This run uses the IHP SG13G2 PDK with a modified .lib file. The gates' delay, capacitance and power values were changed, so the results differ from those of the original IHP SG13G2. The other PDK files (.lef, .gds, wire RC) are unchanged.

### config.mk
export PLATFORM = ihp-sg13g2
export DESIGN_NAME = alu_issue_ctrl
export DESIGN_NICKNAME = d
export VERILOG_FILES = /design/src/rtl/alu_issue_ctrl.sv
export SDC_FILE = /design/constraint.sdc
export NUM_CORES = 1
export LEC_CHECK = 0
export ABC_AREA = 1
export BUFFER_PORTS_ARGS = -buffer_cell sg13g2_buf_2
export CORE_MARGIN = 20
export CORE_UTILIZATION = 40
export DETAILED_ROUTE_END_ITERATION = 6
export LIB_FILES = /design/modified/sg13g2_stdcell_typ_1p20V_25C.lib
export PLACE_DENSITY = 0.68
export SLEW_MARGIN = 20
export SYNTH_ARGS = -nofsm -noshare
export SYNTH_HDL_FRONTEND = slang
export SYNTH_SLANG_ARGS = --single-unit
### constraint.sdc
create_clock -name clk -period 1.5 [get_ports clk]
set_input_delay 0.3 -clock clk [delete_from_list [all_inputs] [get_ports clk]]
set_output_delay 0.3 -clock clk [all_outputs]
set_load 0.05 [all_outputs]
### src/rtl/alu_issue_ctrl.sv
// Issues one decoded MIPS R-type / SPECIAL2 operation to an external combinational
// ALU and returns the registered result with a sticky, op-masked NZCV status.
module alu_issue_ctrl #(
  parameter int DATA_W = 32,
  parameter int CNT_W  = 16
) (
  input  logic              clk,
  input  logic              rst_n,
  input  logic              in_valid,
  output logic              in_ready,
  input  logic [31:0]       instr,
  input  logic [DATA_W-1:0] rs_val,
  input  logic [DATA_W-1:0] rt_val,
  output logic [4:0]        alu_opcode,
  output logic [DATA_W-1:0] alu_a,
  output logic [DATA_W-1:0] alu_b,
  input  logic [DATA_W-1:0] alu_result,
  input  logic              alu_c,
  input  logic              alu_n,
  input  logic              alu_z,
  input  logic              alu_v,
  output logic              out_valid,
  input  logic              out_ready,
  output logic [DATA_W-1:0] out_result,
  output logic [3:0]        out_flags,
  output logic              out_illegal,
  output logic              out_exc,
  output logic [CNT_W-1:0]  retired
);

  typedef enum logic [1:0] {IDLE, EXEC, RESP} state_t;

  localparam logic [4:0] OP_AND  = 5'd0,  OP_OR   = 5'd1,  OP_XOR  = 5'd2,  OP_NOR = 5'd3;
  localparam logic [4:0] OP_SLL  = 5'd5,  OP_SRL  = 5'd7,  OP_ADDU = 5'd8,  OP_SUBU = 5'd9;
  localparam logic [4:0] OP_ADD  = 5'd10, OP_SUB  = 5'd11, OP_SLT  = 5'd12, OP_SLTU = 5'd13;
  localparam logic [4:0] OP_CLO  = 5'd14, OP_CLZ  = 5'd15;
  localparam int FN = 3, FZ = 2, FC = 1, FV = 0;
  localparam int PADW = DATA_W - 5;

  state_t              state_q, state_d;
  logic [4:0]          op_q, op_d;
  logic [DATA_W-1:0]   a_q, a_d, b_q, b_d;
  logic [DATA_W-1:0]   result_q, result_d;
  logic [3:0]          flags_q, flags_d;
  logic                illegal_q, illegal_d;
  logic                exc_q, exc_d;
  logic [CNT_W-1:0]    retired_q, retired_d;

  logic [5:0]          opc, funct;
  logic [4:0]          shamt;
  logic                dec_legal;
  logic [4:0]          dec_op;
  logic [DATA_W-1:0]   dec_a, dec_b;
  logic                unused_instr;

  assign opc          = instr[31:26];
  assign funct        = instr[5:0];
  assign shamt        = instr[10:6];
  assign unused_instr = ^instr[25:11];

  // Shifts take the value from rt and the amount from shamt or rs[4:0]
  always_comb begin
    dec_legal = 1'b1;
    dec_op    = OP_AND;
    dec_a     = rs_val;
    dec_b     = rt_val;
    if (opc == 6'h00) begin
      case (funct)
        6'h24: dec_op = OP_AND;
        6'h25: dec_op = OP_OR;
        6'h26: dec_op = OP_XOR;
        6'h27: dec_op = OP_NOR;
        6'h00: begin dec_op = OP_SLL; dec_a = rt_val; dec_b = {{PADW{1'b0}}, shamt}; end
        6'h04: begin dec_op = OP_SLL; dec_a = rt_val; dec_b = {{PADW{1'b0}}, rs_val[4:0]}; end
        6'h02: begin dec_op = OP_SRL; dec_a = rt_val; dec_b = {{PADW{1'b0}}, shamt}; end
        6'h06: begin dec_op = OP_SRL; dec_a = rt_val; dec_b = {{PADW{1'b0}}, rs_val[4:0]}; end
        6'h21: dec_op = OP_ADDU;
        6'h23: dec_op = OP_SUBU;
        6'h20: dec_op = OP_ADD;
        6'h22: dec_op = OP_SUB;
        6'h2A: dec_op = OP_SLT;
        6'h2B: dec_op = OP_SLTU;
        default: dec_legal = 1'b0;
      endcase
    end else if (opc == 6'h1C) begin
      dec_b = '0;
      case (funct)
        6'h21: dec_op = OP_CLO;
        6'h20: dec_op = OP_CLZ;
        default: dec_legal = 1'b0;
      endcase
    end else begin
      dec_legal = 1'b0;
    end
  end

  always_comb begin
    state_d   = state_q;
    op_d      = op_q;
    a_d       = a_q;
    b_d       = b_q;
    result_d  = result_q;
    flags_d   = flags_q;
    illegal_d = illegal_q;
    exc_d     = exc_q;
    retired_d = retired_q;
    case (state_q)
      IDLE: begin
        if (in_valid) begin
          illegal_d = ~dec_legal;
          exc_d     = 1'b0;
          if (dec_legal) begin
            op_d    = dec_op;
            a_d     = dec_a;
            b_d     = dec_b;
            state_d = EXEC;
          end else begin
            // ALU inputs are left untouched so the ALU sees no new operation
            result_d = '0;
            state_d  = RESP;
          end
        end
      end
      EXEC: begin
        result_d = alu_result;
        if (op_q == OP_SLL || op_q == OP_SRL || op_q == OP_ADDU || op_q == OP_SUBU)
          flags_d[FC] = alu_c;
        if (op_q == OP_ADD || op_q == OP_SUB) begin
          flags_d[FN] = alu_n;
          flags_d[FZ] = alu_z;
          flags_d[FV] = alu_v;
          exc_d       = alu_v;
        end
        state_d = RESP;
      end
      RESP: begin
        if (out_ready) begin
          state_d = IDLE;
          if (!illegal_q) retired_d = retired_q + CNT_W'(1);
        end
      end
      default: state_d = IDLE;
    endcase
  end

  always_ff @(posedge clk or negedge rst_n) begin
    if (!rst_n) begin
      state_q   <= IDLE;
      op_q      <= '0;
      a_q       <= '0;
      b_q       <= '0;
      result_q  <= '0;
      flags_q   <= '0;
      illegal_q <= 1'b0;
      exc_q     <= 1'b0;
      retired_q <= '0;
    end else begin
      state_q   <= state_d;
      op_q      <= op_d;
      a_q       <= a_d;
      b_q       <= b_d;
      result_q  <= result_d;
      flags_q   <= flags_d;
      illegal_q <= illegal_d;
      exc_q     <= exc_d;
      retired_q <= retired_d;
    end
  end

  assign in_ready    = (state_q == IDLE);
  assign out_valid   = (state_q == RESP);
  assign alu_opcode  = op_q;
  assign alu_a       = a_q;
  assign alu_b       = b_q;
  assign out_result  = result_q;
  assign out_flags   = flags_q;
  assign out_illegal = illegal_q;
  assign out_exc     = exc_q;
  assign retired     = retired_q;

endmodule

### ihp-sg13g2_excerpts/config.mk
# Some lines of ihp-sg13g2/config.mk
# The design's config.mk overrides what is set with ?=.
export DONT_USE_CELLS += \
sg13g2_lgcp_1 \
sg13g2_sighold \
sg13g2_slgcp_1 \
sg13g2_dfrbp_2
export IO_PLACER_V ?= Metal2
export IO_PLACER_H ?= Metal3
export CORE_MARGIN ?= 17.5
export PLACE_DENSITY ?= 0.65
export MIN_ROUTING_LAYER    ?= Metal2
export MAX_ROUTING_LAYER    ?= Metal5
### ihp-sg13g2_excerpts/tech.lef
# Some lines of ihp-sg13g2/lef/sg13g2_tech.lef
LAYER Metal1
  TYPE ROUTING ;
  DIRECTION HORIZONTAL ;
  PITCH 0.42 ;
  WIDTH 0.16 ;
END Metal1
LAYER Metal2
  TYPE ROUTING ;
  DIRECTION VERTICAL ;
  PITCH 0.48 ;
  WIDTH 0.20 ;
END Metal2
LAYER Metal3
  TYPE ROUTING ;
  DIRECTION HORIZONTAL ;
  PITCH 0.42 ;
  WIDTH 0.20 ;
END Metal3
LAYER Metal4
  TYPE ROUTING ;
  DIRECTION VERTICAL ;
  PITCH 0.48 ;
  WIDTH 0.20 ;
END Metal4
LAYER Metal5
  TYPE ROUTING ;
  DIRECTION HORIZONTAL ;
  PITCH 0.42 ;
  WIDTH 0.20 ;
END Metal5
# Some lines of ihp-sg13g2/lef/sg13g2_stdcell.lef
SITE CoreSite
  CLASS CORE ;
  SIZE 0.48 BY 3.78 ;
END CoreSite
### ihp-sg13g2_excerpts/setRC.tcl
# Some lines of ihp-sg13g2/setRC.tcl
# kohm/um and pF/um, for estimates until the routed wires are extracted.
set_layer_rc -layer Metal2 -resistance 2.53519E-03 -capacitance 1.69121E-04
set_layer_rc -layer Metal3 -resistance 1.54329E-03 -capacitance 1.82832E-04
set_layer_rc -layer Metal4 -resistance 6.31424E-04 -capacitance 1.66454E-04
set_layer_rc -layer Metal5 -resistance 6.84051E-04 -capacitance 8.57431E-05
set_wire_rc -signal -resistance 2.07259E-03 -capacitance 1.73072E-04
set_wire_rc -clock -resistance 2.48603E-03 -capacitance 1.44812E-04
### ihp-sg13g2_excerpts/modified/cells.lib
/* Modified .lib (not the original IHP SG13G2 values) */
/* Excerpt of the modified library that the flow read. It holds, for a selection of cell families,
   the type with the most total area after synthesis (run 1). It also covers part of the worst setup
   path after layout (run 1). Some of that path's arcs have their delay table, with only the index
   points near the path's slews and loads. Further tables are examples, with their first few index
   points only. Other cells, attributes and tables are omitted. */
/* /design/modified/sg13g2_stdcell_typ_1p20V_25C.lib (modified) */
library (sg13g2_stdcell_typ_1p20V_25C) {
  delay_model : table_lookup;
  capacitive_load_unit (1,pf);
  leakage_power_unit : "1pW";
  time_unit : "1ns";
  voltage_unit : "1V";
  nom_voltage : 1.2;
  power_lut_template (POWER_7x7ds1) {
    variable_1 : input_transition_time;
    variable_2 : total_output_net_capacitance;
  }
  lu_table_template (TIMING_DELAY_7x7ds1) {
    variable_1 : input_net_transition;
    variable_2 : total_output_net_capacitance;
  }
  power_lut_template (passive_POWER_7x1ds1) {
    variable_1 : input_transition_time;
  }
  cell (sg13g2_a21o_1) {
    area : 12.7008;
    cell_leakage_power : 155.13;
    pin (X) {
      direction : "output";
      function : "((A1*A2)+B1)";
      timing () {
        related_pin : "A1";
        timing_sense : positive_unate;
        timing_type : combinational;
        cell_rise (TIMING_DELAY_7x7ds1) {
          index_1 ("0.0186, 0.0966");
          index_2 ("0.001, 0.0234, 0.039");
          values ( \
            "0.0702688, 0.13177, 0.170062", \
            "0.101479, 0.163089, 0.201362" \
          );
        }
      }
      internal_power () {
        related_pin : "B1";
        rise_power (POWER_7x7ds1) {
          index_1 ("0.0186, 0.0966, 0.174");
          index_2 ("0.001, 0.0234");
          values ( \
            "0.00497437, 0.00530558", \
            "0.004691, 0.0049721", \
            "0.00469664, 0.00488384" \
          );
        }
      }
    }
    pin (A1) {
      direction : "input";
      capacitance : 0.00198383;
    }
    pin (A2) {
      direction : "input";
      capacitance : 0.00204936;
    }
    pin (B1) {
      direction : "input";
      capacitance : 0.00192109;
    }
  }
  cell (sg13g2_and2_1) {
    area : 9.072;
    cell_leakage_power : 196.782;
    pin (X) {
      direction : "output";
      function : "(A*B)";
      timing () {
        related_pin : "B";
        timing_sense : positive_unate;
        timing_type : combinational;
        cell_rise (TIMING_DELAY_7x7ds1) {
          index_1 ("0.0186, 0.0966");
          index_2 ("0.001, 0.0234");
          values ( \
            "0.0595261, 0.117354", \
            "0.0854969, 0.143988" \
          );
        }
      }
    }
    pin (A) {
      direction : "input";
      capacitance : 0.00254256;
    }
    pin (B) {
      direction : "input";
      capacitance : 0.00253612;
    }
  }
  cell (sg13g2_buf_16) {
    area : 45.36;
    cell_leakage_power : 2590.68;
    pin (X) {
      direction : "output";
      function : "A";
      timing () {
        related_pin : "A";
        timing_sense : positive_unate;
        timing_type : combinational;
        cell_rise (TIMING_DELAY_7x7ds1) {
          index_1 ("0.0186, 0.0966, 0.174");
          index_2 ("0.001, 0.3744");
          values ( \
            "0.0475742, 0.110451", \
            "0.0795685, 0.14346", \
            "0.100322, 0.165927" \
          );
        }
      }
    }
    pin (A) {
      direction : "input";
      capacitance : 0.0151744;
    }
  }
  cell (sg13g2_dfrbpq_1) {
    area : 48.9888;
    cell_leakage_power : 648.355;
    pin (Q) {
      direction : "output";
      function : "IQ";
      timing () {
        related_pin : "CLK";
        timing_sense : non_unate;
        timing_type : rising_edge;
        cell_rise (TIMING_DELAY_7x7ds1) {
          index_1 ("0.0186, 0.0966, 0.174");
          index_2 ("0.001, 0.0234");
          values ( \
            "0.159438, 0.225987", \
            "0.197761, 0.264896", \
            "0.223943, 0.290955" \
          );
        }
      }
    }
    pin (CLK) {
      direction : "input";
      capacitance : 0.0025758;
      internal_power () {
        rise_power (passive_POWER_7x1ds1) {
          index_1 ("0.0186, 0.0966");
          values ( \
            "0.0101631, 0.00980766" \
          );
        }
      }
    }
    pin (D) {
      direction : "input";
      capacitance : 0.00132025;
    }
    pin (RESET_B) {
      direction : "input";
      capacitance : 0.00473059;
    }
    ff (IQ,IQN) {
      clear : "RESET_B'";
      clocked_on : "CLK";
      next_state : "D";
    }
  }
  cell (sg13g2_inv_1) {
    area : 5.4432;
    cell_leakage_power : 61.1131;
    pin (Y) {
      direction : "output";
      function : "!(A)";
      timing () {
        related_pin : "A";
        timing_sense : negative_unate;
        timing_type : combinational;
        cell_rise (TIMING_DELAY_7x7ds1) {
          index_1 ("0.0186, 0.0966, 0.174");
          index_2 ("0.001, 0.0234");
          values ( \
            "0.0298188, 0.123101", \
            "0.0577584, 0.1847", \
            "0.071716, 0.233493" \
          );
        }
      }
    }
    pin (A) {
      direction : "input";
      capacitance : 0.00289612;
    }
  }
  cell (sg13g2_mux2_1) {
    area : 18.144;
    cell_leakage_power : 426.166;
    pin (X) {
      direction : "output";
      function : "(!S*A0)+(S*A1)";
      timing () {
        related_pin : "A0";
        timing_sense : positive_unate;
        timing_type : combinational;
        cell_rise (TIMING_DELAY_7x7ds1) {
          index_1 ("0.0186, 0.0966, 0.174");
          index_2 ("0.001, 0.0234");
          values ( \
            "0.117421, 0.222382", \
            "0.170204, 0.27566", \
            "0.206123, 0.312905" \
          );
        }
      }
    }
    pin (A0) {
      direction : "input";
      capacitance : 0.00258591;
    }
    pin (A1) {
      direction : "input";
      capacitance : 0.00268269;
    }
    pin (S) {
      direction : "input";
      capacitance : 0.00469679;
    }
  }
  cell (sg13g2_nand2_1) {
    area : 7.2576;
    cell_leakage_power : 164.116;
    pin (Y) {
      direction : "output";
      function : "!(A*B)";
      internal_power () {
        related_pin : "B";
        rise_power (POWER_7x7ds1) {
          index_1 ("0.0186, 0.0966, 0.174");
          index_2 ("0.001, 0.0234");
          values ( \
            "0.0017647, 0.00189817", \
            "0.00162669, 0.00177502", \
            "0.00173194, 0.00171923" \
          );
        }
      }
    }
    pin (A) {
      direction : "input";
      capacitance : 0.00199129;
    }
    pin (B) {
      direction : "input";
      capacitance : 0.0020549;
    }
  }
  cell (sg13g2_nand2b_1) {
    area : 9.072;
    pin (Y) {
      direction : "output";
      function : "!(!A_N*B)";
      timing () {
        related_pin : "B";
        timing_sense : negative_unate;
        timing_type : combinational;
        cell_rise (TIMING_DELAY_7x7ds1) {
          index_1 ("0.0966, 0.174");
          index_2 ("0.001, 0.0234");
          values ( \
            "0.0575731, 0.147211", \
            "0.0727905, 0.185327" \
          );
        }
      }
    }
    pin (A_N) {
      direction : "input";
      capacitance : 0.0015471;
    }
    pin (B) {
      direction : "input";
      capacitance : 0.00208751;
    }
  }
  cell (sg13g2_nand4_1) {
    area : 10.8864;
    pin (Y) {
      direction : "output";
      function : "!(A*B*C*D)";
      timing () {
        related_pin : "A";
        timing_sense : negative_unate;
        timing_type : combinational;
        cell_fall (TIMING_DELAY_7x7ds1) {
          index_1 ("0.0186, 0.0966, 0.174");
          index_2 ("0.001, 0.0234");
          values ( \
            "0.0628564, 0.259831", \
            "0.0916122, 0.296451", \
            "0.111873, 0.33302" \
          );
        }
      }
    }
    pin (A) {
      direction : "input";
      capacitance : 0.00198101;
    }
    pin (B) {
      direction : "input";
      capacitance : 0.00207713;
    }
    pin (C) {
      direction : "input";
      capacitance : 0.00209006;
    }
    pin (D) {
      direction : "input";
      capacitance : 0.00206954;
    }
  }
  cell (sg13g2_nor2_1) {
    area : 7.2576;
    cell_leakage_power : 110.288;
    pin (Y) {
      direction : "output";
      function : "!(A+B)";
    }
    pin (A) {
      direction : "input";
      capacitance : 0.00261498;
    }
    pin (B) {
      direction : "input";
      capacitance : 0.00251039;
    }
  }
  cell (sg13g2_nor2_2) {
    area : 10.8864;
    pin (Y) {
      direction : "output";
      function : "!(A+B)";
      timing () {
        related_pin : "B";
        timing_sense : negative_unate;
        timing_type : combinational;
        cell_rise (TIMING_DELAY_7x7ds1) {
          index_1 ("0.0186, 0.0966");
          index_2 ("0.001, 0.0234, 0.039");
          values ( \
            "0.0441065, 0.14103, 0.205864", \
            "0.0732506, 0.189204, 0.255493" \
          );
        }
      }
    }
    pin (A) {
      direction : "input";
      capacitance : 0.00499086;
    }
    pin (B) {
      direction : "input";
      capacitance : 0.00481972;
    }
  }
  cell (sg13g2_nor2b_2) {
    area : 12.7008;
    pin (Y) {
      direction : "output";
      function : "!(A+!B_N)";
      timing () {
        related_pin : "A";
        timing_sense : negative_unate;
        timing_type : combinational;
        cell_rise (TIMING_DELAY_7x7ds1) {
          index_1 ("0.0186, 0.0966, 0.174");
          index_2 ("0.001, 0.0468");
          values ( \
            "0.0436251, 0.237024", \
            "0.0728535, 0.287185", \
            "0.0876185, 0.334867" \
          );
        }
      }
    }
    pin (A) {
      direction : "input";
      capacitance : 0.00487762;
    }
    pin (B_N) {
      direction : "input";
      capacitance : 0.0023052;
    }
  }
  cell (sg13g2_o21ai_1) {
    area : 9.072;
    cell_leakage_power : 229.218;
    pin (Y) {
      direction : "output";
      function : "!((A1+A2)*B1)";
      timing () {
        related_pin : "A1";
        timing_sense : negative_unate;
        timing_type : combinational;
        cell_rise (TIMING_DELAY_7x7ds1) {
          index_1 ("0.0186, 0.0966");
          index_2 ("0.001, 0.0234, 0.039");
          values ( \
            "0.0995938, 0.333204, 0.493166", \
            "0.142069, 0.381488, 0.541871" \
          );
        }
      }
    }
    pin (A1) {
      direction : "input";
      capacitance : 0.00236009;
    }
    pin (A2) {
      direction : "input";
      capacitance : 0.00233842;
    }
    pin (B1) {
      direction : "input";
      capacitance : 0.00224674;
    }
  }
  cell (sg13g2_tielo) {
    area : 7.2576;
    cell_leakage_power : 66.5252;
    pin (L_LO) {
      direction : "output";
      function : "0";
    }
  }
  cell (sg13g2_xnor2_1) {
    area : 14.5152;
    cell_leakage_power : 235.668;
    pin (Y) {
      direction : "output";
      function : "!(A^B)";
      timing () {
        related_pin : "A";
        timing_sense : non_unate;
        timing_type : combinational;
        cell_rise (TIMING_DELAY_7x7ds1) {
          index_1 ("0.0186, 0.0966");
          index_2 ("0.001, 0.0234");
          values ( \
            "0.0799623, 0.27403", \
            "0.120449, 0.321317" \
          );
        }
      }
    }
    pin (A) {
      direction : "input";
      capacitance : 0.00567801;
    }
    pin (B) {
      direction : "input";
      capacitance : 0.00513919;
    }
  }
}
The following results are with the modified .lib, not the original.
# After elaboration in Yosys (flattened, before gate mapping)
# Cells that the tools add are included.
# classes
n_addsub	1
eq_ne	26
mux	23
bitwise	2
reduce_logical	23
# op_table
operator	n
2-to-1 mux 32 bit	6
one-hot mux 32 bit (2 select lines)	2
== test 6 bit, second input constant	10
one-hot mux 4 bit (11 select lines)	1
== test 5 x 4 -> 1 bit, second input constant	4
adder 16 x 1 -> 16 bit, second input constant	1
OR reduction 14 bit	1
== test 6 x 3 -> 1 bit, second input constant	2
logical NOT 6 bit	2
AND reduction 3 bit	4
== test 5 x 3 -> 1 bit, second input constant	2
OR reduction 2 bit	5
one-hot mux 4 bit (2 select lines)	1
AND reduction 2 bit	4
== test 6 x 2 -> 1 bit, second input constant	1
== test 6 x 5 -> 1 bit, second input constant	1
2-to-1 mux 1 bit	6
2-to-1 mux 2 bit	3
inequality test 2 bit, second input constant	3
one-hot mux 2 bit (3 select lines)	1
2-to-1 mux 5 bit	1
logical OR 1 bit	4
2-to-1 mux 4 bit	1
OR reduction 4 bit	1
other kinds (7)	8
# word_totals
register_bits	125
inputBits	136
output_inout_bits	125
elab_cells	85

# Longest topological paths before layout
# Gate-level depths: netlist (run 1).
# depth
depth_word	8
mapped_depth	13
depth_no_buf	9

# Least setup slack after synthesis (run 1)
# Ideal clock, no wire load.
# synth_path
path_kind	register to register
start	register state_q[1]
end	register retired_q[9] (netlist: retired[9])
setup_ns	0.142
arrival_ns	1.422
required_ns	1.358
slack_ns	-0.064
stages_incl_launch_ff	9
n_path_buf	2
synth_period_minus_slack_ns	1.564
cell_sequence	dfrbpq_1 -> inv_1 -> nor2_1 -> nand3_1 -> buf_1 -> inv_1 -> buf_2 -> nand2_1 -> xnor2_1
# synth_via
elab_chain_cells	2
# synth_lines
element	line	source
from (decl)	40	state_t state_q, state_d;
from (signal assigned)	158	state_q <= state_d;
== test 2 bit	-	
via out_valid	22	output logic out_valid,
AND reduction 3 bit (no line)	-	
to (signal assigned)	166	retired_q <= retired_d;
to (decl)	47	logic [CNT_W-1:0] retired_q, retired_d;
# The timed path passes the listed nets, and every way through them passes these cells.
# A chain may end at the register's enable or synchronous reset.

# Final worst setup path (run 1)
# layout_path
start	register retired_q[2] (netlist: retired[2])
end	register retired_q[15] (netlist: retired[15])
# layout_via
elab_chain_cells	1
# layout_lines
element	line	source
adder 16 x 1 -> 16 bit	139	if (!illegal_q) retired_d = retired_q + CNT_W'(1);
# No other way between the ends.

# The excerpt's cells in the synthesized netlist (run 1)
# synth_cell_usage
cell	n	area_um2
dfrbpq_1	124	6074.6
nand2_1	142	1030.6
a21o_1	69	876.4
o21ai_1	37	335.7
and2_1	36	326.6
buf_16	4	181.4
xnor2_1	9	130.6
nand4_1	11	119.8
nor2_1	15	108.9
inv_1	18	98.0
mux2_1	3	54.4
nor2_2	4	43.5
nor2b_2	3	38.1
nand2b_1	3	27.2
tielo	1	7.3
types not in the excerpt (16)	118	1228.1
all cells	597	10681.1

# Slew, load and delay along the final worst setup path (run 1)
# Extracted parasitics: loads include the wires, and delays are computed at the effective capacitance, not at the whole load.
# layout_path_start
path_kind	register to register
launch_clock_arrival_ns	0.2879
# layout_path_arcs
cell	pins	edges	input_wire_delay_ns	input_transition_ns	load_cap_pF	arc_delay_ns	t_out_ns
dfrbpq_1	CLK to Q	rise to rise	0.0000	0.0188	0.0206	0.2177	0.5055
nand2_1	A to Y	rise to fall	0.0003	0.0928	0.0060	0.0846	0.5904
nor2_2	B to Y	fall to rise	0.0001	0.0624	0.0072	0.0901	0.6805
nand4_1	B to Y	rise to fall	0.0000	0.0756	0.0092	0.1723	0.8528
nor2b_2	A to Y	fall to rise	0.0001	0.1518	0.0058	0.1085	0.9614
nand4_1	A to Y	rise to fall	0.0000	0.0898	0.0094	0.1658	1.1272
nor2b_2	A to Y	fall to rise	0.0001	0.1544	0.0060	0.1098	1.2371
nand4_1	A to Y	rise to fall	0.0000	0.0910	0.0045	0.1212	1.3583
nand2b_1	B to Y	fall to rise	0.0000	0.1034	0.0057	0.0779	1.4363
and2_1	B to X	rise to rise	0.0001	0.0574	0.0018	0.0746	1.5110
# layout_capture
arrival_ns	1.5110
required_ns	1.6753
slack_ns	0.1643

The following results are with the modified .lib, not the original.
==> results of run 1 <==
[where the power goes]
part	internal, mW	switching (mW)
sequential	4.21	0.0247
combinational	0.228	0.297
clock	4.07	1.18
total	8.50	1.50
[cells by family after synthesis]
| kind of cell | count (synthesis) | share of synthesized area, % |
|---|---|---|
| mux | 3 | 0.510 |
| flops | 124 | 56.9 |
| other cells | 1 | 0.0679 |
| simple gates | 236 | 18.1 |
| compound gates | 161 | 16.2 |
| xor+xnor | 12 | 1.63 |
| buf+inv | 60 | 6.69 |
[how the worst max path moves through the flow]
stage                     from          end  slack (ns)  cells after the start
finish              retired[2]  retired[15]        0.16                      9
global placement     instr[31]     alu_b[8]       -0.09                     11
CTS                 retired[0]  retired[15]        0.13                      9
detailed placement   instr[31]    alu_b[14]       -0.14                     11
global route        retired[1]  retired[15]        0.02                      9
floorplan           state_q[0]    alu_b[12]        0.04                      8
[final cells by class]
| type | instances | area [sq um] |
|---|---|---|
| tie | 1 | 7.26 |
| timing repair buffer | 338 | 3100 |
| sequential | 124 | 6080 |
| fill | 1414 | 11200 |
| clock buffer | 49 | 1500 |
| clock inverter | 4 | 21.8 |
| multi-input combinational | 412 | 3890 |
| inverter | 21 | 131 |
[registers in the layout, indices dropped and copies added, names as in the netlist]
| name | count |
|---|---|
| alu_a | 32 |
| alu_b | 32 |
| alu_opcode | 4 |
| out_exc | 1 |
| out_flags | 4 |
| out_illegal | 1 |
| out_result | 32 |
| retired | 16 |
| state_q | 2 |
[metrics by stage]
step | TNS, ns | area (sq um) | cells
finish | 0 | 14700 | 949
global route | 0 | 14700 | 949
floorplan | 0 | 10700 | 597
CTS | 0 | 14700 | 949
global placement | -3.66 | 13200 | 896
detailed placement | -4.83 | 13200 | 896
[cell usage after synthesis, types with 3 or more instances]
library cell    n  area, sq um
buf_2           8         72.6
xnor2_1         9          131
and2_1         36          327
buf_1          16          116
dfrbpq_1      124         6070
mux2_1          3         54.4
nor2_1         15          109
nor2b_1         5         45.4
nand4_1        11          120
a22oi_1         6         65.1
a21o_1         69          876
nor2_2          4         43.5
nor2b_2         3         38.1
o21ai_1        37          336
nand3_1        11         99.8
nand2_1       142         1030
inv_1          18         98.0
buf_16          4          181
buf_8           6          142
nand2b_1        3         27.2
buf_4           5         72.6
a21oi_1        48          435
nand3b_1        3         38.1
xor2_1          3         43.5
[cells in the final DEF, fill, tap and decap left out, drive strengths merged]
master    n
nand2   142
inv      25
nor2b     8
nand2b    3
a22oi     6
tielo     1
a21o     69
and2     36
nor4      1
o21ai    37
dfrbpq  124
buf     387
nand3    11
and3      1
xnor2     9
nor2     19
nand4    11
nor3      1
mux2      3
xor2      3
a21oi    49
nand3b    3
[worst max-delay path, stage by stage (launching register included)]
cell and delay (ns):
dfrbpq_1 0.22, nand2_1 0.08, nor2_2 0.09, nand4_1 0.17, nor2b_2 0.11, nand4_1 0.17
nor2b_2 0.11, nand4_1 0.12, nand2b_1 0.08, and2_1 0.07
[metal layers]
metal	GRT usage (%)	part of all wire (%)	vias up
Metal4	0	0.90	0
Metal3	15.2	51	61
Metal5	0	0	-
Metal1	-	-	2797
Metal2	18.9	48	2311
==> run metrics, run 1 <==
CP startpoint kind=flop; Final Wtd Congestion=0.602; Yosys cell types=31; vias in the first global route=5643; Num CTS Buffers=49; Worst Hold Depth=3; post_cts resized=0; syn nets=approximately 730; Worst R2R Setup Slack=0.16 ns; Post-Syn Area=about 11000 sq um; Final min period=approximately 1.3 ns; RSZ-0062 raised after global routing=false; failing checks=max-fanout violations; H-tree level count=5; Seq/Total Area, Yosys=56.9%; VDD IR max=12100 uV; worst hold slack=0.187 ns; pre-CTS WS=-0.141 ns; CP Class=reg -> reg; clock-pin slew on the worst setup and hold paths=0.02 ns; Critical Path RT=1.68 ns; HP Class=in -> reg; Layout Nets=between 1k and 1.5k; Tap Count=0; Max Clock Skew=0.00586 ns; Metal3 wire len=about 13 mm; Hold Startpoint=alu_v; DR WL Metal4=between 200 and 250 microns; post-layout util=56.9%; GRT Total Usage=between 8 and 9%; status=finished, violations left; hold_buf cts=0; Final ANT Viol Nets=0; die height=203 microns; vias per inst=5.45; num ports=between 200 and 300; number of max-cap violations=0; flops & latches, synth=124; Buffers on Ports=244; Max FO, Critical Path=5; Detailed Routing Iterations Pass 1=4; final wirelength=26.5 mm; Hold Fails Final Rpt=0; Congestion Overflow GR=0; cells on worst reg2reg path=9; share of post-route cells with drive strength above 1=35.9%; chip width=203 microns; Max Freq=749 MHz; Slew HR=87.4%; CTS Root Cell=buf_8; Sinks on Clock Net=~120; first-pass GRT wire length=about 39 mm; synthesized area per cell=between 15 and 20 sq um; synth warn=1; Initial Util=41.2%; final setup margin=0.164 ns; synth-to-layout area growth=37.9%; RR Startpoint=retired[2]; Leak Pwr=1030 nW; # rows=42; largest net degree at the start of global routing=17; worst skew pair latency=0.29 ns; Tightest Pin Transition=between 0.3 and 0.4 ns; ANT cells=0; Worst R2R End=retired[15]; Mapped Cells=~600; CTS max path bufs=3; Data arrival, critical path=1.51 ns; core area=25900 sq um; setup bufs post-CTS=0; initial antenna violation count=0; TritonCTS clock tree=done; Vias=about 5.2k; Final Cycle Share=89.0%; DRC viols=0; Worst Hold Path EP=out_exc; max-fanout violation count=1; DR WL/cell=between 20 and 30 microns; die area=41400 sq um; setup violators final=0; Critical Path Sink Type=flop; Final Max Slew Viols=0; wl on Metal2=12.8 mm; Initial DRC Count=180; Synth Flop Type=dfrbpq_1; Final Power=10.0 mW; hpwl dp=~21 mm; P per Cell Area=679 nW/um^2
Power figures use the tool's default switching activity.
==> inputs of run 2 (changes only) <==
--- a/config.mk
+++ b/config.mk
@@ -12,6 +12,7 @@
 export DETAILED_ROUTE_END_ITERATION = 6
 export LIB_FILES = /design/modified/sg13g2_stdcell_typ_1p20V_25C.lib
 export PLACE_DENSITY = 0.68
+export RECOVER_POWER = 50
 export SLEW_MARGIN = 20
 export SYNTH_ARGS = -nofsm -noshare
 export SYNTH_HDL_FRONTEND = slang
The following results are with the modified .lib, not the original.
==> run 2 against run 1 <==
  * The run still ends with max-fanout violations unresolved
  * Hold slack better by 0.0016 ns
  * Die area stayed put
  * Power is 0.14% lower
  * Largest cell class unchanged
  * Combinational power is 3% lower
  * Clock skew hardly changed
==> run metrics, run 2 (synthesis results as in run 1) <==
status=finished, violations left; failing checks=max-fanout violations; share of post-route cells with drive strength above 1=29.2% (-6.7 points); vias per inst=5.45 (about the same); Detailed Routing Iterations Pass 1=4 (unchanged); Final Max Slew Viols=0 (unchanged); setup violators final=0 (unchanged); Inst Count DP=896 (unchanged); DRC viols=0 (unchanged); worst path bufs/invs=0 (unchanged); commonest cells after routing, fill and taps aside=198 x buf_2, 142 x nand2_1, 126 x buf_1; Tap Count=0 (unchanged); synth-to-layout area growth=36.7%; first-pass GRT wire length=39.2 mm (unchanged); number of max-cap violations=0 (unchanged); cell repeated most along the worst path=nand4_1; # rows=42 (unchanged); num ports=261 (unchanged); CTS Root Cell=buf_8; RSZ-0062 raised after global routing=false; die area=41400 sq um (unchanged); Final Wtd Congestion=0.602 (unchanged); Worst path max stage delay=0.22 ns (about the same); VDD IR max=12100 uV (about the same); initial antenna violation count=0 (unchanged); DR WL Metal4=177 microns (-26%); CP max stage cell=dfrbpq_1; Final min period=1.34 ns (-0.000440 ns); hpwl dp=21.2 mm (unchanged); worst hold slack=0.189 ns (+0.00157 ns); setup TNS=0 ns (unchanged); Metal3 wire len=13.5 mm (+0.50%); largest net degree at the start of global routing=17 (unchanged); final wirelength=26.5 mm (about the same); max-fanout violation count=1 (unchanged); Final ANT Viol Nets=0 (unchanged); Max Clock Skew=0.00596 ns (+0.000104 ns); non-filler cells, final=949 (unchanged); final setup margin=0.165 ns (+0.000440 ns); HP Class=in -> reg; DR WL/cell=27.9 microns (about the same); Layout Nets=1083 (unchanged); Tightest Pin Transition=0.296 ns (-0.0201 ns); wl on Metal2=12.8 mm (-0.18%); Buffers on Ports=244 (unchanged); Max Freq=749 MHz (about the same); CP Class=reg -> reg; critical path cell sequence=nand2_1 -> nor2_2 -> nand4_1 -> nor2b_2 -> nand4_1 -> nor2b_2 -> nand4_1 -> nand2b_1 -> and2_1; worst skew pair latency=0.29 ns (about the same); CTS max path bufs=3 (unchanged); Data arrival, critical path=1.51 ns (about the same); Critical Path RT=1.68 ns (about the same); Crit path max-delay family=simple AND/OR/NAND/NOR gates; chip width=203 microns (unchanged); CP startpoint kind=flop; vias in the first global route=5643 (unchanged); TritonCTS clock tree=done; core area=25900 sq um (unchanged); hold_buf cts=0 (unchanged); P per Cell Area=684 nW/um^2 (+0.75%); GRT Total Usage=8.44% (unchanged); Hold Fails Final Rpt=0 (unchanged); Max FO, Critical Path=5 (unchanged); post-layout util=56.4% (-0.50 points); Vias=5168 (-0.019%); die height=203 microns (unchanged); Final Cycle Share=89.0% (about the same); ANT cells=0 (unchanged); Initial DRC Count=186 (+3.3%); most common cell after layout, fill and taps aside=buf_2; Sinks on Clock Net=124 (unchanged); Congestion Overflow GR=0 (unchanged); H-tree level count=5 (unchanged); clock-pin slew on the worst setup and hold paths=0.02 ns (about the same); Critical Path Sink Type=flop; setup bufs post-CTS=0 (unchanged); Slew HR=88.2% (+0.80 points); Leak Pwr=1020 nW (-0.48%); Initial Util=41.2% (unchanged); Num CTS Buffers=49 (unchanged); pre-CTS WS=-0.141 ns (unchanged)
-- run 2: cell type report --
class	instances	area, sq um
clock inverters	4	21.8
inverters	21	131
multi-input cells	412	3890
flip-flops and latches	124	6080
clock buffers	49	1500
fillers	1442	11300
repair buffers	338	2970
tie cells	1	7.26
-- run 2: where the power goes --
group          internal [mW]  total, mW  switching [mW]
Combinational          0.214      0.511           0.297
Sequential              4.21       4.23          0.0244
Clock                   4.07       5.25            1.18
-- run 2: metal layers --
layer | track usage [%] | vias to the layer above | share of wire, %
Metal3 | 15.2 | 45 | 51
Metal2 | 18.9 | 2322 | 48
Metal1 | - | 2801 | -
Metal5 | 0 | - | 0
Metal4 | 0 | 0 | 0.67
-- run 2: worst paths after layout --
kind	startpoint	endpoint	slack, ns	cells past startpoint
max reg2reg	retired[2]	retired[15]	0.16	9
min	alu_v	out_exc	0.19	3
min in group asynchronous	rst_n	alu_opcode[2]	0.39	2
max in group asynchronous	rst_n	alu_b[21]	0.77	3
min reg2reg	alu_a[3]	alu_a[3]	0.29	1
max	retired[2]	retired[15]	0.16	9
-- run 2: timing repair --
action,4_1_cts,5_1_grt
resized for setup,0,2
hold endpoints to repair,0,0
setup endpoints to repair,0,3
-- run 2: through the flow --
| step | power (mW) | cell area, sq um |
|---|---|---|
| 3_5_place_dp | 4.78 | 13200 |
| 3_3_place_gp | 4.78 | 13200 |
| 5_1_grt | 10.3 | 14600 |
| 2_1_floorplan | 4.48 | 10700 |
| 6_report | 9.99 | 14600 |
| 4_1_cts | 10.0 | 14700 |
-- run 2: worst reg2reg max path: stages, from the launching register on --
cell,delay (ns)
dfrbpq_1,0.22
nand2_1,0.08
nor2_2,0.09
nand4_1,0.17
nor2b_2,0.11
nand4_1,0.17
nor2b_2,0.11
nand4_1,0.12
nand2b_1,0.08
and2_1,0.07
==> inputs of run 3 (changes only) <==
==> constraint.sdc (replaced) <==
create_clock -name clk -period 1.5 [get_ports clk]
set_input_delay 0.3 -clock clk [delete_from_list [all_inputs] [get_ports clk]]
set_output_delay 0.3 -clock clk [all_outputs]
set_load 0.02 [all_outputs]
The following results are with the modified .lib, not the original.
==> run 3 against run 2 <==
  * Flip-flop and latch count did not move
  * The run still ends with max-fanout violations unresolved
  * Cell area rose by 0.48%
  * Largest power group unchanged
  * Utilization rose by 0.27 points
  * Global-route usage rose by 0.079 points
  * Register-to-register slack barely moved
  * Final cell count rose by 0.21%
  * Sequential power barely moved
==> run metrics, run 3 (synthesis results as in run 1) <==
Tightest Pin Transition=0.426 ns (+0.130 ns); CTS max path bufs=3 (unchanged); synth-to-layout area growth=37.4%; CP startpoint kind=flop; Data arrival, critical path=1.49 ns (-0.02 ns); vias per inst=5.54 (+1.7%); non-filler cells, final=951 (+0.21%); HP Class=in -> reg; Worst R2R End=out_flags[2]; hold_buf cts=0 (unchanged); Leak Pwr=1020 nW (about the same); Vias=5265 (+1.9%); Layout Nets=1085 (+0.18%); TritonCTS clock tree=done; Final Cycle Share=89.2% (+0.18 points); num ports=261 (unchanged); Tap Count=0 (unchanged); Slew HR=83.0% (-5.2 points); Final Max Slew Viols=0 (unchanged); Worst Hold Depth=2 (-1); failing checks=max-fanout violations; Max Freq=747 MHz (-0.21%); most common cell after layout, fill and taps aside=buf_2; final instance area=14700 sq um (+0.48%); vias in the first global route=5705 (+1.1%); share of post-route cells with drive strength above 1=29.4% (+0.25 points); Max FO, Critical Path=5 (unchanged); Sinks on Clock Net=124 (unchanged); Detailed Routing Iterations Pass 1=4 (unchanged); first-pass GRT wire length=39.8 mm (+1.4%); max-fanout violation count=1 (unchanged); final setup margin=0.162 ns (-0.00274 ns); Num CTS Buffers=49 (unchanged); die area=41400 sq um (unchanged); setup violators final=0 (unchanged); DR WL/cell=27.9 microns (about the same); placed cell area=13300 sq um (+0.48%); fillers=1430 (-0.83%); RR Startpoint=state_q[0]; # rows=42 (unchanged); core area=25900 sq um (unchanged); Inst Count DP=897 (+0.11%); commonest cells after routing, fill and taps aside=194 x buf_2, 142 x nand2_1, 124 x dfrbpq_1, 124 x buf_1, 69 x a21o_1; hpwl dp=21.5 mm (+1.0%); Final ANT Viol Nets=0 (unchanged); largest net degree at the start of global routing=17 (unchanged); Final min period=1.34 ns (+0.00274 ns); ANT cells=0 (unchanged); Final Wtd Congestion=0.615 (+2.2%); die height=203 microns (unchanged); Congestion Overflow GR=0 (unchanged); GRT Total Usage=8.52% (+0.079 points); RSZ-0062 raised after global routing=false; Critical Path Sink Type=flop; Initial DRC Count=214 (+15%); final wirelength=26.5 mm (+0.16%); P per Cell Area=674 nW/um^2 (-1.5%); number of max-cap violations=0 (unchanged); worst skew pair latency=0.29 ns (about the same); worst setup path end=out_flags[2]; DRC viols=0 (unchanged); Buffers on Ports=244 (unchanged); Critical Path RT=1.65 ns (-0.03 ns); CP Class=reg -> reg; clock-pin slew on the worst setup and hold paths=0.02 ns (about the same); status=finished, violations left; H-tree level count=5 (unchanged); initial antenna violation count=0 (unchanged); Crit. Startpoint=state_q[0]; Hold Fails Final Rpt=0 (unchanged); VDD IR max=13000 uV (+7.7%); CTS Root Cell=buf_8; Initial Util=41.2% (unchanged); chip width=203 microns (unchanged); pre-CTS WS=-0.0988 ns (+0.0425 ns); Worst R2R Setup Slack=0.16 ns (about the same); cells on worst reg2reg path=5 (-4); Max Clock Skew=0.00318 ns (-0.00278 ns)
run 3: cell count changes in the layout (fill, tap and decap cells not counted):
| cell | change |
|---|---|
| nor2b_2 | +1 |
| dfrbpq_2 | -1 |
| buf_4 | +7 |
| nor2_1 | +2 |
| buf_8 | +1 |
| nor2b_1 | -1 |
| inv_2 | +1 |
| dfrbpq_1 | +1 |
| buf_1 | -2 |
| buf_2 | -4 |
| inv_1 | -1 |
| nor2_2 | -2 |
run 3: metrics by stage:
step,setup TNS [ns],utilization (%),total power [mW],hold slack (ns)
floorplan,0,-,4.39,0.339
global placement,-2.85,51.2,4.71,0.286
detailed placement,-5.05,51.2,4.71,0.288
CTS,0,57.1,9.97,0.183
global route,0,56.6,10.2,0.179
finish,0,56.6,9.89,0.196
run 3: cell type report:
type | count | area [sq um] | area share [%]
sequential | 124 | 6070 | 41.4
inverter | 21 | 132 | 0.903
tie | 1 | 7.26 | 0.0495
multi-input combinational | 412 | 3890 | 26.5
timing repair buffer | 340 | 3040 | 20.7
clock inverter | 4 | 21.8 | 0.148
clock buffer | 49 | 1500 | 10.3
run 3: critical path, cell delays in order (launching register included):
cell,delay [ns]
dfrbpq_1,0.18
inv_1,0.05
nor2_1,0.10
inv_1,0.12
nor4_2,0.37
mux2_1,0.38
run 3: per-layer routing:
metal / up-vias / routed length (microns) / track usage [%]
Metal1: 2795 / - / -
Metal2: 2410 / 12700 / 18.6
Metal3: 60 / 13500 / 15.6
Metal4: 0 / 335 / 0.117
Metal5: - / 0 / 0
run 3: where the power goes:
group	internal [mW]	switching (mW)
clock network	4.06	1.16
logic	0.223	0.213
registers	4.21	0.0252
total	8.50	1.40
run 3: worst min-delay path by stage:
stage / startpoint / to / slack (ns)
5_1_grt: alu_result[17] / out_result[17] / 0.18
2_1_floorplan: alu_a[0] / alu_a[0] / 0.34
3_3_place_gp: alu_a[9] / alu_a[9] / 0.29
4_1_cts: out_ready / state_q[1] / 0.18
6_report: out_ready / state_q[1] / 0.20
3_5_place_dp: alu_a[31] / alu_a[31] / 0.29
run 3: timing repair:
action	in CTS	in global routing
endpoints found under the setup margin	0	8
endpoints found under the hold margin	0	0
setup buffers	0	1
resized for setup	0	2
